$ cat src/rtl/meter_display.sv
// meter_display: BCD conversion, digit multiplexing and blink/blank gating for a 4-digit seven-segment display
module meter_display #(
    parameter int REFRESH_DIV = 100000,
    parameter int BLINK_HALF  = 50000000
) (
    input  logic        clk,
    input  logic        rst_n,
    input  logic [1:0]  mode,
    input  logic [15:0] times,
    output logic [3:0]  an,
    output logic [6:0]  seg,
    output logic        dp,
    output logic        busy
);
    localparam int RW = $clog2(REFRESH_DIV);
    localparam int BW = $clog2(BLINK_HALF);
    localparam logic [RW-1:0] REF_MAX  = RW'(REFRESH_DIV - 1);
    localparam logic [BW-1:0] LIM_SLOW = BW'(BLINK_HALF - 1);
    localparam logic [BW-1:0] LIM_FAST = BW'(BLINK_HALF / 2 - 1);

    typedef enum logic [1:0] {IDLE, LOAD, SHIFT, DONE} state_t;

    state_t        state_q, state_d;
    logic          first_q, first_d;
    logic [15:0]   last_q, last_d;
    logic [31:0]   sr_q, sr_d;
    logic [3:0]    cnt_q, cnt_d;
    logic [15:0]   disp_q, disp_d;
    logic [15:0]   adj;
    logic [RW-1:0] ref_q, ref_d;
    logic [1:0]    idx_q, idx_d;
    logic [BW-1:0] blk_q, blk_d;
    logic          phase_q, phase_d;
    logic [1:0]    mode_q;
    logic [3:0]    an_q, an_d;
    logic [6:0]    seg_q, seg_d;
    logic [3:0]    nib;
    logic [6:0]    pat;
    logic          hold, wrap, blank;

    // add-3 correction of every BCD nibble that is 5 or more, ahead of the shift
    always_comb begin
        adj = '0;
        for (int i = 0; i < 4; i++)
            adj[4*i +: 4] = sr_q[16+4*i +: 4] >= 4'd5 ? sr_q[16+4*i +: 4] + 4'd3 : sr_q[16+4*i +: 4];
    end

    // converter: capture a new value, run 16 shift-add-3 steps, then publish the BCD result
    always_comb begin
        state_d = state_q;
        first_d = first_q;
        last_d  = last_q;
        sr_d    = sr_q;
        cnt_d   = cnt_q;
        disp_d  = disp_q;
        case (state_q)
            IDLE: if (first_q || times != last_q) begin
                state_d = LOAD;
                first_d = 1'b0;
                last_d  = times;
            end
            LOAD: begin
                sr_d    = {16'd0, last_q > 16'd9999 ? 16'd9999 : last_q};
                cnt_d   = 4'd0;
                state_d = SHIFT;
            end
            SHIFT: begin
                sr_d    = {adj, sr_q[15:0]} << 1;
                cnt_d   = cnt_q + 4'd1;
                state_d = cnt_q == 4'd15 ? DONE : SHIFT;
            end
            default: begin
                disp_d  = sr_q[31:16];
                state_d = IDLE;
            end
        endcase
    end

    // digit scan, blink phase and registered output gating
    always_comb begin
        ref_d   = ref_q == REF_MAX ? '0 : ref_q + RW'(1);
        idx_d   = ref_q == REF_MAX ? idx_q + 2'd1 : idx_q;
        hold    = mode != mode_q || !mode[1];
        wrap    = blk_q == (mode == 2'b11 ? LIM_SLOW : LIM_FAST);
        blk_d   = hold || wrap ? '0 : blk_q + BW'(1);
        phase_d = hold ? 1'b1 : wrap ? ~phase_q : phase_q;
        blank   = !phase_d || mode == 2'b00;
        nib     = disp_q[{idx_q, 2'b00} +: 4];
        case (nib)
            4'd0:    pat = 7'b1000000;
            4'd1:    pat = 7'b1111001;
            4'd2:    pat = 7'b0100100;
            4'd3:    pat = 7'b0110000;
            4'd4:    pat = 7'b0011001;
            4'd5:    pat = 7'b0010010;
            4'd6:    pat = 7'b0000010;
            4'd7:    pat = 7'b1111000;
            4'd8:    pat = 7'b0000000;
            4'd9:    pat = 7'b0010000;
            default: pat = 7'b1111111;
        endcase
        an_d  = blank ? 4'b1111 : ~(4'b0001 << idx_q);
        seg_d = blank ? 7'b1111111 : pat;
    end

    // state registers; reset discards any conversion in flight
    always_ff @(posedge clk or negedge rst_n) begin
        if (!rst_n) begin
            state_q <= IDLE;
            first_q <= 1'b1;
            last_q  <= '0;
            sr_q    <= '0;
            cnt_q   <= '0;
            disp_q  <= '0;
            ref_q   <= '0;
            idx_q   <= '0;
            blk_q   <= '0;
            phase_q <= 1'b1;
            mode_q  <= '0;
            an_q    <= 4'b1111;
            seg_q   <= 7'b1111111;
        end else begin
            state_q <= state_d;
            first_q <= first_d;
            last_q  <= last_d;
            sr_q    <= sr_d;
            cnt_q   <= cnt_d;
            disp_q  <= disp_d;
            ref_q   <= ref_d;
            idx_q   <= idx_d;
            blk_q   <= blk_d;
            phase_q <= phase_d;
            mode_q  <= mode;
            an_q    <= an_d;
            seg_q   <= seg_d;
        end
    end

    assign an   = an_q;
    assign seg  = seg_q;
    assign dp   = 1'b1;
    assign busy = state_q == LOAD || state_q == SHIFT;
endmodule

$ cat config.mk
export PLATFORM = asap7
export DESIGN_NAME = meter_display
export DESIGN_NICKNAME = d
export VERILOG_FILES = /design/src/rtl/meter_display.sv
export SDC_FILE = /design/constraint.sdc
export NUM_CORES = 1
export LEC_CHECK = 0
export BUFFER_PORTS_ARGS = -buffer_cell BUFx3_ASAP7_75t_R
export CAP_MARGIN = 20
export CORE_ASPECT_RATIO = 0.7
export CORE_MARGIN = 2
export CORE_UTILIZATION = 25
export CORNER = WC
export DETAILED_ROUTE_END_ITERATION = 10
export GPL_ROUTABILITY_DRIVEN = 1
export HOLD_SLACK_MARGIN = 3.0
export PLACE_DENSITY = 0.42
export SETUP_SLACK_MARGIN = 5.0
export SYNTH_ARGS = -nofsm -noshare
export SYNTH_HDL_FRONTEND = slang
export SYNTH_SLANG_ARGS = --single-unit
$ cat constraint.sdc
# times in ps, capacitances in fF
create_clock -name clk -period 610 [get_ports clk]
set_clock_uncertainty 15 [all_clocks]
set_input_delay 91.5 -clock clk [delete_from_list [all_inputs] [get_ports clk]]
set_output_delay 91.5 -clock clk [all_outputs]
set_load 0.5 [all_outputs]
### Word level (Yosys, flattened, before mapping)

Memory sizes are Yosys's and may differ from the RTL's.
Cells that the tools add are included.

| operators by class | value |
|---|---|
| add/subtract/negate cells | 8 |
| $mul | 0 |
| div/mod/pow operators | 0 |
| $lt $le $gt $ge | 5 |
| equality and inequality tests | 9 |
| shifts and indexed selects | 2 |
| multiplexer cells | 17 |
| bitwise operators | 2 |
| reductions and logical operators | 12 |

Operator list:

| cell | number |
|---|---|
| $pmux W32 S2 | 1 |
| $mux W26 | 2 |
| $add A26 B1 Y26 const B | 1 |
| $eq A26 B26 Y1 | 1 |
| $add A17 B1 Y17 const B | 1 |
| $eq A17 B17 Y1 const B | 1 |
| $mux W17 | 1 |
| $ge A4 B3 Y1 const B | 4 |
| $gt A16 B14 Y1 const B | 1 |
| $mux W16 | 1 |
| $mux W4 | 4 |
| $ne A16 B16 Y1 | 1 |
| $shiftx A16 B5 Y4 | 1 |
| $add A4 B2 Y4 const B | 3 |
| $pmux W4 S2 | 1 |
| $mux W7 | 1 |
| $pmux W2 S3 | 1 |
| $logic_or A1 B1 Y1 | 5 |
| $add A4 B1 Y4 const B | 1 |
| $eq A2 B2 Y1 const B | 2 |
| $eq A4 B4 Y1 const B | 1 |
| $logic_not A2 Y1 | 2 |
| $not A4 Y4 | 1 |
| $shl A1 B2 Y4 const A | 1 |
| other kinds (13) | 16 |

| storage, ports and cells | value |
|---|---|
| flip-flop bits (word level) | 130 |
| latch bits | 0 |
| memory bits (writable) | 0 |
| memory bits (read-only) | 112 |
| input bits | 20 |
| output and inout port bits | 13 |
| word-level logic and storage cells | 69 |
| memories kept | 1 |

Memories:

| memory | depth | bits a word | read ports | clocked after Yosys merged registers in | wr ports | RTL line | RTL |
|---|---|---|---|---|---|---|---|
| (no name shown) | 16 | 7 | 1 | 0 | 0 | 89 | `case (nib)` |

### Depth between registers and ports, before layout

Gate-level depths: netlist (run 1).

| logic depth | value |
|---|---|
| depth in word-level cells | 8 |
| mapped depth | 9 |
| depth with buffers taken out | 6 |

### Worst setup path after synthesis (run 1)

Ideal clock, no wire load.

| path | value |
|---|---|
| kind | reg2reg |
| start | reg blk_q[0] |
| end | reg blk_q[20] |
| library setup time | 33.0 ps |
| arrival | 547.8 ps |
| data required time | 562.0 ps |
| slack | 14.2 ps |
| cell stages (with the launch flop) | 10 |
| path buffers | 3 |
| period minus slack after synthesis | 595.8 ps |
| cell sequence | DFFASRHQNx1 -> OR5x1 -> BUFx3 -> OR5x1 -> OR3x1 -> BUFx6f -> OR3x1 -> OAI21x1 -> OA211x2 -> BUFx3 |

| between the ends | value |
|---|---|
| longest elaborated chain between the ends | 3 |

Ends and longest elaborated chain:

| item | RTL line | RTL |
|---|---|---|
| start, declared | 32 | `logic [BW-1:0] blk_q, blk_d;` |
| start signal, assigned | 131 | `blk_q <= blk_d;` |
| branches (longest 2 deep; another with $add A26 B1 Y26) | - |  |
| $mux W26 * | 85 | `blk_d = hold \|\| wrap ? '0 : blk_q + BW'(1);` |
| net blk_d[20] | 32 |  |

Mark *: on every way through the listed nets, which the timed path passes.
A chain may end at the register's enable or synchronous reset.

### Worst setup path in the final report (run 1)

| path | value |
|---|---|
| start | reg state_q[1] |
| end | out busy |

| between the ends | value |
|---|---|
| longest elaborated chain between the ends | 2 |

Ends and longest elaborated chain:

| item | RTL line | RTL |
|---|---|---|
| start, declared | 23 | `state_t state_q, state_d;` |
| start signal, assigned | 123 | `state_q <= state_d;` |
| $eq A2 B1 Y1 / $eq A2 B2 Y1 (equally long branches) | 142 | `assign busy = state_q == LOAD \|\| state_q == SHIFT;` |
| $logic_or A1 B1 Y1 * | 142 |  |
| end, declared | 13 | `output logic busy` |

Mark *: on every way between the ends. The rest lies on a longest branch, timed or not.

==> impl_metrics.csv, run 1 <==
group,metric,value,unit
run_status,status,"completed",
sta,period_share,90.39,%
clock_network,h-tree-depth,4,
sta,fin_hold_ws,7.690,ps
finish,areaGrowthSynthToFinish,17.69,%
sta,worst_pin_slew,251.0,ps
sta,maxSlewHeadroom,21.56,%
grt,grt_start_max_net_pins,74,
detailed_routing,initialDrtViolationCount,131,
sta,rsz0062_at_grt,"no",
clock_network,cts-root-buf,"BUFx8",
clock_network,cts-buffers-inserted,17,
floorplanning,core.rowCount,62,
critical_path,cp_data_arrival_time,445,ps
sta,tns,0,ps
clock_network,cts_setup_buffers,0,
synthesis,syn_inst,698,
finish,fin_nets,884,
power,p_per_area,7815,mW/mm²
clock_network,clkTransAtPathRegs,18,ps
critical_path,cp_slowest_stage_delay,109,ps
placed_design,io_buffers,31,
critical_path,reg2reg_slack,63,ps
floorplanning,die-width,28.17,µm
detailed_routing,drc,0,
clock_network,holdBufCountCts,21,
clock_network,cts_sinks,130,
placed_design,dpl.hpwl,1380,µm
power,ir_worst_vdd,2.479,mV
placed_design,placed_area,111.8,µm²
critical_path,crit_path_end_kind,"output pin",
critical_path,crit_family,"buffers and inverters",
grt,grtUsageTotal,4.282,%
detailed_routing,vias,6765,
sta,setup_violations,0,
synthesis,yosysUniqueCellTypes,33,
detailed_routing,dr.pass1.iters,4,
finish,n_antenna_cell,0,
clock_network,cts_resized,0,
floorplanning,core_area,403.2,µm²
placed_design,gp_congestion,0.5328,
clock_network,clk_latency,114,ps
sta,final.setup.worst_slack,58.65,ps
synthesis,seq_area_frac_synth,48.22,%
grt,grt_pass1_wl,3216,µm
sta,slew_viol_final,0,
grt,grt_pass1_vias,5966,
floorplanning,fp.dieH,20.92,µm
critical_path,cp-start-kind,"flip-flop",
floorplanning,ios,33,
synthesis,synth_area,102.2,µm²
grt,overflow,0,
floorplanning,dieArea,589.1,µm²
synthesis,ys_warn_count,1,
finish,final_common_cell,"TIEHIx1",
floorplanning,initial_utilization,25.35,%
finish,final_cell_mix,"131 x TIEHIx1, 130 x DFFASRHQNx1, 89 x NAND2x1",
sta,fmax,1814,MHz
flow_run,cap_violations,0,
sta,hold_violations,0,
synthesis,synth_seq_cells,130,
critical_path,cp_num_buf_inv,2,
sta,period_needed,551.4,ps
critical_path,crit_path_max_fanout,21,
finish,num-fill-cells,1836,
detailed_routing,wl_m2,1002,µm
worst_hold_path,hold_class,"in2async",
critical_path,critPathRequiredTime,503,ps
critical_path,crit_slowest_cell,"DFFASRHQNx1",
critical_path,crit_type,"reg2out",
detailed_routing,totalWireLength,2038,µm
synthesis,syn_avg_cell_area,0.1464,µm²
detailed_routing,avgRoutedWirePerCell,2.036,µm
power,leakagePower,1151,nW
critical_path,crit_chain,"BUFx3 -> NAND2x1 -> NAND2x1 -> BUFx3",
synthesis,ys.flop_type,"DFFASRHQNx1",
placed_design,post-place-ws,61.05,ps
detailed_routing,viasPerCell,6.758,
clock_network,clockBufferDepth,2,
detailed_routing,dr_wl_m4,102,µm
finish,drive_gt1_share,26.00,%
finish,fin_area,120.3,µm²
clock_network,cts_tree,"built",
detailed_routing,antenna_left,0,
synthesis,ys_async_sr_fraction,100.0,%
detailed_routing,dr_wl_m3,889,µm
[logic make-up (layout without fill, tap and decap cells)]
kind of cell,count (synthesis),after routing,synth area share (%)
compound gates,185,185,19.56
xor+xnor,28,28,4.422
buf+inv,115,164,6.505
flops,130,130,48.22
other cells,1,131,0.04280
simple gates,239,239,21.26
[worst register-to-register path, stage by stage, from the launching register on]
cell and delay [ps]:
DFFASRHQNx1 104, OR5x1 80, OR5x1 79, OR3x1 83
OR4x1 89, OAI21x1 23, AND3x2 44
[final timing paths]
kind | startpoint | end | depth (start not counted)
worst max-delay path | state_q[1] | busy | 4
worst min-delay path | rst_n | blk_q[17] | 2
worst max register to register | blk_q[2] | blk_q[24] | 6
worst min register to register | disp_q[9] | disp_q[9] | 1
max in group asynchronous | rst_n | ref_q[3] | 3
min in group clk | times[5] | last_q[5] | 3
[cell usage after synthesis (8+ instances only)]
cell,number,area share [%]
OA21x2,37,3.7
XOR2x2,18,2.8
NOR2x1,17,1.5
OAI22x1,8,1.1
AND2x2,21,1.8
AND3x1,36,3.1
OR2x2,16,1.4
XNOR2x2,8,1.3
OAI21x1,18,2.1
OA211x2,21,2.4
BUFx2,49,3.5
AND4x1,12,1.2
OR4x1,12,1.2
OR3x1,24,2.1
INVx1,63,2.7
AO32x1,12,1.4
AOI21x1,11,1.3
DFFASRHQNx1,130,48
NAND2x1,89,7.6
AO21x1,60,5.1
[through the flow]
step                      cells  power, mW  utilization (%)
after floorplan             828     0.6270                -
after global placement      948     0.6751            27.72
after detailed placement    948     0.6747            27.72
after CTS                  1001     0.9498            29.84
after global routing       1001     0.9832            29.84
final                      1001     0.9400            29.84
[metal layers]
metal	vias to the layer above	GRT usage, %	part of all wire, %
M1	2585	-	-
M2	3919	11.31	49
M3	228	7.111	44
M4	33	1.498	5.0
M5	0	1.200	2.2
M6	0	0	0
M7	-	0	0
[area by class of cell]
type                            instances  area, µm²  share of cell area, %
Timing Repair Buffer                   69      5.657                  4.703
Clock inverter                         11     0.9185                 0.7636
Sequential cell                       130      49.28                  40.97
Inverter                               63      2.770                  2.303
Clock buffer                           21      6.065                  5.042
Tap cell                              124      3.616                  3.006
Tie cell                              131      5.730                  4.764
Multi-Input combinational cell        452      46.25                  38.45
[registers in the layout, summed over array words and instances, names as in the netlist, 4 cells and up]
register	flops
ref_q	17
an	4
last_q	16
blk_q	26
sr_q	32
seg	7
cnt_q	4
disp_q	16
[power by group]
group	internal, mW	switching [mW]
registers	0.247	0.0639
logic	0.186	0.173
clock network	0.172	0.0966
total	0.606	0.333
Power figures use the tool's default switching activity.
==> inputs of run 2 (changes only) <==
--- a/config.mk
+++ b/config.mk
@@ -7,14 +7,17 @@
 export LEC_CHECK = 0
 export BUFFER_PORTS_ARGS = -buffer_cell BUFx3_ASAP7_75t_R
 export CAP_MARGIN = 20
+export CELL_PAD_IN_SITES_DETAIL_PLACEMENT = 1
+export CELL_PAD_IN_SITES_GLOBAL_PLACEMENT = 2
 export CORE_ASPECT_RATIO = 0.7
 export CORE_MARGIN = 2
-export CORE_UTILIZATION = 25
+export CORE_UTILIZATION = 39
 export CORNER = WC
 export DETAILED_ROUTE_END_ITERATION = 10
 export GPL_ROUTABILITY_DRIVEN = 1
 export HOLD_SLACK_MARGIN = 3.0
-export PLACE_DENSITY = 0.42
+export PLACE_DENSITY = 0.77
+export REMOVE_ABC_BUFFERS = 1
 export SETUP_SLACK_MARGIN = 5.0
 export SYNTH_ARGS = -nofsm -noshare
 export SYNTH_HDL_FRONTEND = slang
==> run 2 against run 1 <==
Non-clock buffer count stayed put. Die area is 30% lower. Wire length is 2.9% lower. Combinational power hardly changed. Register-to-register slack worse by 22 ps. First-iteration DRC count is 19% higher. Worst hold slack better by 0.95 ps. Sequential power hardly changed. Design area is 2.1% lower. Clock power is 24% lower. Sequential cell count stayed put. Critical endpoint is now blk_q[24]. Highest routed layer unchanged.
==> impl_metrics.csv, run 2 (same netlist as run 1, synthesis figures left out) <==
group,metric,value,unit
run_status,status,"completed",
sta,tns,0,ps
grt,grt_pass1_vias,6638,
power,combPwrFrac,41.1,%
detailed_routing,vias,6911,
finish,fin_nets,884,
clock_network,cts_setup_buffers,0,
detailed_routing,wl_m2,886,µm
clock_network,clockBufferDepth,2,
grt,grt_start_max_net_pins,57,
sta,period_needed,568.9,ps
power,leakagePower,1110,nW
power,p_int,0.5533,mW
floorplanning,fp.dieH,17.54,µm
finish,largestRegisters,"sr_q x32, blk_q x26, ref_q x17",
detailed_routing,initialDrtViolationCount,156,
placed_design,io_buffers,31,
critical_path,critPathRequiredTime,688,ps
placed_design,dp.cells,922,
clock_network,cts_sinks,130,
finish,n_antenna_cell,0,
power,power_frac_seq,35.5,%
critical_path,crit_path_max_fanout,10,
flow_run,cap_violations,0,
critical_path,cp_data_arrival_time,647,ps
clock_network,clk_latency,125,ps
critical_path,cp-start-kind,"flip-flop",
sta,period_share,93.26,%
critical_path,crit_slowest_cell,"DFFASRHQNx1",
power,ir_worst_vdd,2.100,mV
clock_network,cts-buffers-inserted,17,
finish,fin_area,117.8,µm²
detailed_routing,avgRoutedWirePerCell,2.029,µm
finish,areaGrowthSynthToFinish,15.23,%
placed_design,dpl.hpwl,1388,µm
detailed_routing,viasPerCell,7.088,
sta,fin_hold_ws,8.638,ps
sta,worst_pin_slew,204.3,ps
finish,final_common_cell,"TIEHIx1",
sta,setup_violations,0,
finish,fin_cells,975,
finish,largest-register,"sr_q",
floorplanning,core.rowCount,49,
detailed_routing,antenna_left,0,
critical_path,crit_chain,"OR5x1 -> OR5x1 -> OR3x1 -> OR4x1 -> OAI21x1 -> AND3x2",
sta,rsz0062_at_grt,"no",
power,p_sw,0.3222,mW
grt,grtUsageTotal,6.081,%
critical_path,cp_num_buf_inv,0,
floorplanning,core_area,255.0,µm²
critical_path,crit_path_end_kind,"flip-flop",
critical_path,crit_family,"simple AND/OR/NAND/NOR gates",
sta,fmax,1758,MHz
power,p_clk_share,23.4,%
clock_network,h-tree-depth,4,
detailed_routing,dr_wl_m3,931,µm
detailed_routing,drc,0,
placed_design,placed_area,111.0,µm²
floorplanning,die-width,23.35,µm
floorplanning,dieArea,409.6,µm²
finish,drive_gt1_share,26.11,%
power,p_per_area,7443,mW/mm²
clock_network,cts-root-buf,"BUFx4",
floorplanning,initial_utilization,40.07,%
sta,hold_violations,0,
clock_network,clkTransAtPathRegs,22,ps
power,switching_share,36.76,%
grt,overflow,0,
placed_design,gp_congestion,0.5316,
detailed_routing,totalWireLength,1978,µm
floorplanning,ios,33,
clock_network,cts_tree,"built",
finish,largest_register_ff_count,32,
sta,slew_viol_final,0,
critical_path,crit_top_cell,"OR5x1",
sta,maxSlewHeadroom,36.17,%
finish,final_cell_mix,"131 x TIEHIx1, 130 x DFFASRHQNx1, 88 x NAND2x1",
grt,grt_pass1_wl,3275,µm
detailed_routing,dr.pass1.iters,4,
critical_path,cp_slowest_stage_delay,113,ps
finish,post-route-util,46.18,%
critical_path,crit_type,"reg2reg",
worst_hold_path,hold_class,"in2async",
detailed_routing,dr_wl_m4,125,µm
[run 2: cell types whose count changed in the layout (fill, tap and decap cells not counted), moves of 2 or more]
cell,previous run,this run
INVx3,6,3
BUFx3,33,31
BUFx5,0,2
BUFx16f,16,0
INVx4,3,6
BUFx10,2,19
[run 2: through the flow]
stage / setup slack [ps] / power (mW)
finish: 41.09 / 0.8767
global placement: 50.69 / 0.6642
floorplan: -187.1 / 0.6084
CTS: 15.29 / 0.8800
global route: 23.90 / 0.9124
detailed placement: 44.17 / 0.6717
[run 2: layer usage]
layer | share of wire, % | track usage (%) | up-vias
M7 | 0 | 0 | -
M6 | 0 | 0 | 0
M5 | 1.8 | 1.426 | 0
M4 | 6.3 | 1.894 | 30
M3 | 47 | 11.44 | 286
M2 | 45 | 15.01 | 4010
M1 | - | - | 2585
[run 2: repair_timing]
item | 4_1_cts | 5_1_grt
setup endpoints to repair | 0 | 1
hold buffers | 21 | 0
endpoints found under the hold margin | 58 | 0
gates resized for setup | 0 | 1
[run 2: cell type report]
type	instances	area (µm²)
tie cells	131	5.730
inverters	63	2.770
flip-flops and latches	130	49.28
fillers	1580	137.3
clock buffers	22	4.330
multi-input cells	452	46.31
repair buffers	69	5.642
well taps	98	2.858
clock inverters	10	0.8602
[run 2: worst paths after layout]
kind / end / cells after the start / start / slack, ps
worst min register to register: disp_q[4] / 1 / disp_q[4] / 72
min in group clk: mode_q[1] / 3 / mode[1] / 11
worst min-delay path: idx_q[0] / 2 / rst_n / 9
worst max register to register: blk_q[24] / 6 / blk_q[1] / 41
max in group asynchronous: disp_q[6] / 3 / rst_n / 393
worst max-delay path: blk_q[24] / 6 / blk_q[1] / 41
[run 2: power by group through the flow]
| stage | clock [mW] | sequential, mW | combinational, mW |
|---|---|---|---|
| 6_report | 0.205 | 0.311 | 0.360 |
| 5_1_grt | 0.215 | 0.317 | 0.381 |
| 4_1_cts | 0.208 | 0.311 | 0.360 |
| 3_5_place_dp | 0 | 0.315 | 0.357 |
| 3_3_place_gp | 0 | 0.313 | 0.351 |
| 2_1_floorplan | 0 | 0.316 | 0.292 |
==> inputs of run 3 (changes only) <==
--- a/config.mk
+++ b/config.mk
@@ -5,7 +5,7 @@
 export SDC_FILE = /design/constraint.sdc
 export NUM_CORES = 1
 export LEC_CHECK = 0
-export BUFFER_PORTS_ARGS = -buffer_cell BUFx3_ASAP7_75t_R
+export BUFFER_PORTS_ARGS = -buffer_cell BUFx2_ASAP7_75t_R
 export CAP_MARGIN = 20
 export CELL_PAD_IN_SITES_DETAIL_PLACEMENT = 1
 export CELL_PAD_IN_SITES_GLOBAL_PLACEMENT = 2
==> run 3 against run 2 <==
Sequential cell count did not move. First-iteration DRC count fell by 9.6%. Worst hold slack improved by 8.3 ps. Count of clock-buffer cells in the layout rose by 5. Core utilization fell by 0.19 points. Largest power group unchanged. Critical path type is now reg2out. Critical endpoint is now busy. Via count rose by 0.23%. Clock power rose by 2%. Global-route usage fell by 0.11 points.
==> impl_metrics.csv, run 3 (same netlist as run 1, synthesis figures left out) <==
group,metric,value,unit
run_status,status,"completed",
detailed_routing,drc,0,
detailed_routing,initialDrtViolationCount,141,
critical_path,endpoint,"busy",
clock_network,clockBufferDepth,2,
sta,rsz0062_at_grt,"no",
critical_path,reg2reg_from,"blk_q[1]",
detailed_routing,dr.pass1.iters,4,
finish,largest-register,"sr_q",
grt,grt_pass1_vias,6630,
detailed_routing,avgRoutedWirePerCell,2.035,µm
detailed_routing,viasPerCell,7.127,
clock_network,cts_tree,"built",
detailed_routing,totalWireLength,1978,µm
power,total_power,0.8747,mW
placed_design,post-place-ws,49.58,ps
finish,multiInputGateArea,46.31,µm²
placed_design,placed_area,110.3,µm²
finish,drive_gt1_share,25.86,%
grt,grt_start_max_net_pins,67,
grt,grt_pass1_wl,3241,µm
detailed_routing,antenna_left,0,
critical_path,crit_path_max_fanout,52,
sta,period_needed,579.4,ps
finish,final_common_cell,"TIEHIx1",
placed_design,gp_congestion,0.5477,
clock_network,h-tree-depth,4,
finish,fin_nets,881,
floorplanning,ios,33,
critical_path,critPathRequiredTime,503,ps
floorplanning,die-width,23.35,µm
detailed_routing,dr_wl_m4,122,µm
placed_design,dpl.hpwl,1384,µm
floorplanning,fp.dieH,17.54,µm
detailed_routing,vias,6927,
power,ir_worst_vdd,2.337,mV
flow_run,cap_violations,0,
finish,n_antenna_cell,0,
finish,fin_area,117.3,µm²
detailed_routing,dr_wl_m3,973,µm
critical_path,crit_type,"reg2out",
sta,period_share,94.98,%
sta,worst_pin_slew,260.5,ps
finish,num-fill-cells,1601,
placed_design,io_buffers,31,
clock_network,cts-root-buf,"BUFx4",
sta,setup_violations,0,
detailed_routing,top_layer,"M5",
critical_path,crit_path_end_kind,"output pin",
sta,tns,0,ps
critical_path,r2r_end,"blk_q[24]",
worst_hold_path,hold_class,"in2reg",
finish,seq_area,49.28,µm²
finish,final_cell_mix,"131 x TIEHIx1, 130 x DFFASRHQNx1, 88 x NAND2x1",
finish,largestRegisters,"sr_q x32, blk_q x26, ref_q x17",
floorplanning,core.rowCount,49,
critical_path,reg2reg_slack,47,ps
sta,maxSlewHeadroom,18.59,%
power,leakagePower,1092,nW
critical_path,crit_start,"state_q[0]",
sta,fmax,1726,MHz
sta,hold_violations,0,
floorplanning,core_area,255.0,µm²
floorplanning,initial_utilization,40.07,%
critical_path,cp-start-kind,"flip-flop",
detailed_routing,wl_m2,849,µm
clock_network,clkTransAtPathRegs,22,ps
finish,areaGrowthSynthToFinish,14.75,%
sta,slew_viol_final,0,
clock_network,cts_sinks,130,
critical_path,cp_data_arrival_time,473,ps
critical_path,r2r_cells,6,
finish,post-route-util,45.98,%
sta,final.setup.worst_slack,30.62,ps
floorplanning,dieArea,409.6,µm²
clock_network,cts-buffers-inserted,17,
grt,overflow,0,
power,p_per_area,7458,mW/mm²
finish,largest_register_ff_count,32,
clock_network,clk_latency,124,ps
grt,grtUsageTotal,5.968,%
==> run 3: changes by cell type in the layout (fill, tap and decap cells not counted), sizes merged <==
cell	change
INV	-5
BUF	+2
==> run 3: routing by layer <==
| metal | GRT usage (%) | vias up |
|---|---|---|
| M7 | 0 | - |
| M2 | 14.36 | 4054 |
| M3 | 11.78 | 263 |
| M1 | - | 2579 |
| M6 | 0 | 0 |
| M5 | 1.168 | 0 |
| M4 | 1.770 | 31 |
==> run 3: how the worst min path moves through the flow <==
stage,endpoint,depth (start not counted),slack [ps],start
2_1_floorplan,an[0],0,34,rst_n
3_3_place_gp,disp_q[4],1,74,disp_q[4]
3_5_place_dp,disp_q[9],1,73,disp_q[9]
4_1_cts,last_q[6],3,12,times[6]
5_1_grt,last_q[15],3,10,times[15]
6_report,last_q[0],3,17,times[0]
==> run 3: power breakdown <==
group	total (mW)	internal, mW	switching (mW)
clock	0.209	0.130	0.0784
sequential	0.307	0.247	0.0602
combinational	0.358	0.181	0.176
total	0.875	0.559	0.315
==> run 3: through the flow <==
step,std cells,hold WS (ps)
floorplan,776,33.66
global placement,919,73.67
detailed placement,919,73.19
CTS,972,11.89
global route,972,10.48
finish,972,16.92
==> run 3: worst max-delay path, stage by stage (launching register included) <==
cell	delay, ps
DFFASRHQNx1	93
BUFx5	90
NAND2x2	51
NAND2x1	62
BUFx2	46
==> run 3: final cells by class <==
class                      instances  area share [%]
clock buffer                      27           4.177
clock inverter                     5          0.3854
inverter                          63           2.362
multi-input combinational        452           39.48
sequential                       130           42.02
tap                               98           2.437
tie                              131           4.886
timing repair buffer              66           4.252
==> run 3: repair_timing <==
action | in CTS | in global routing
hold buffers | 21 | 0
setup buffers | 0 | 0
setup endpoints to repair | 1 | 0
resized for setup | 1 | 0
endpoints found under the hold margin | 55 | 0
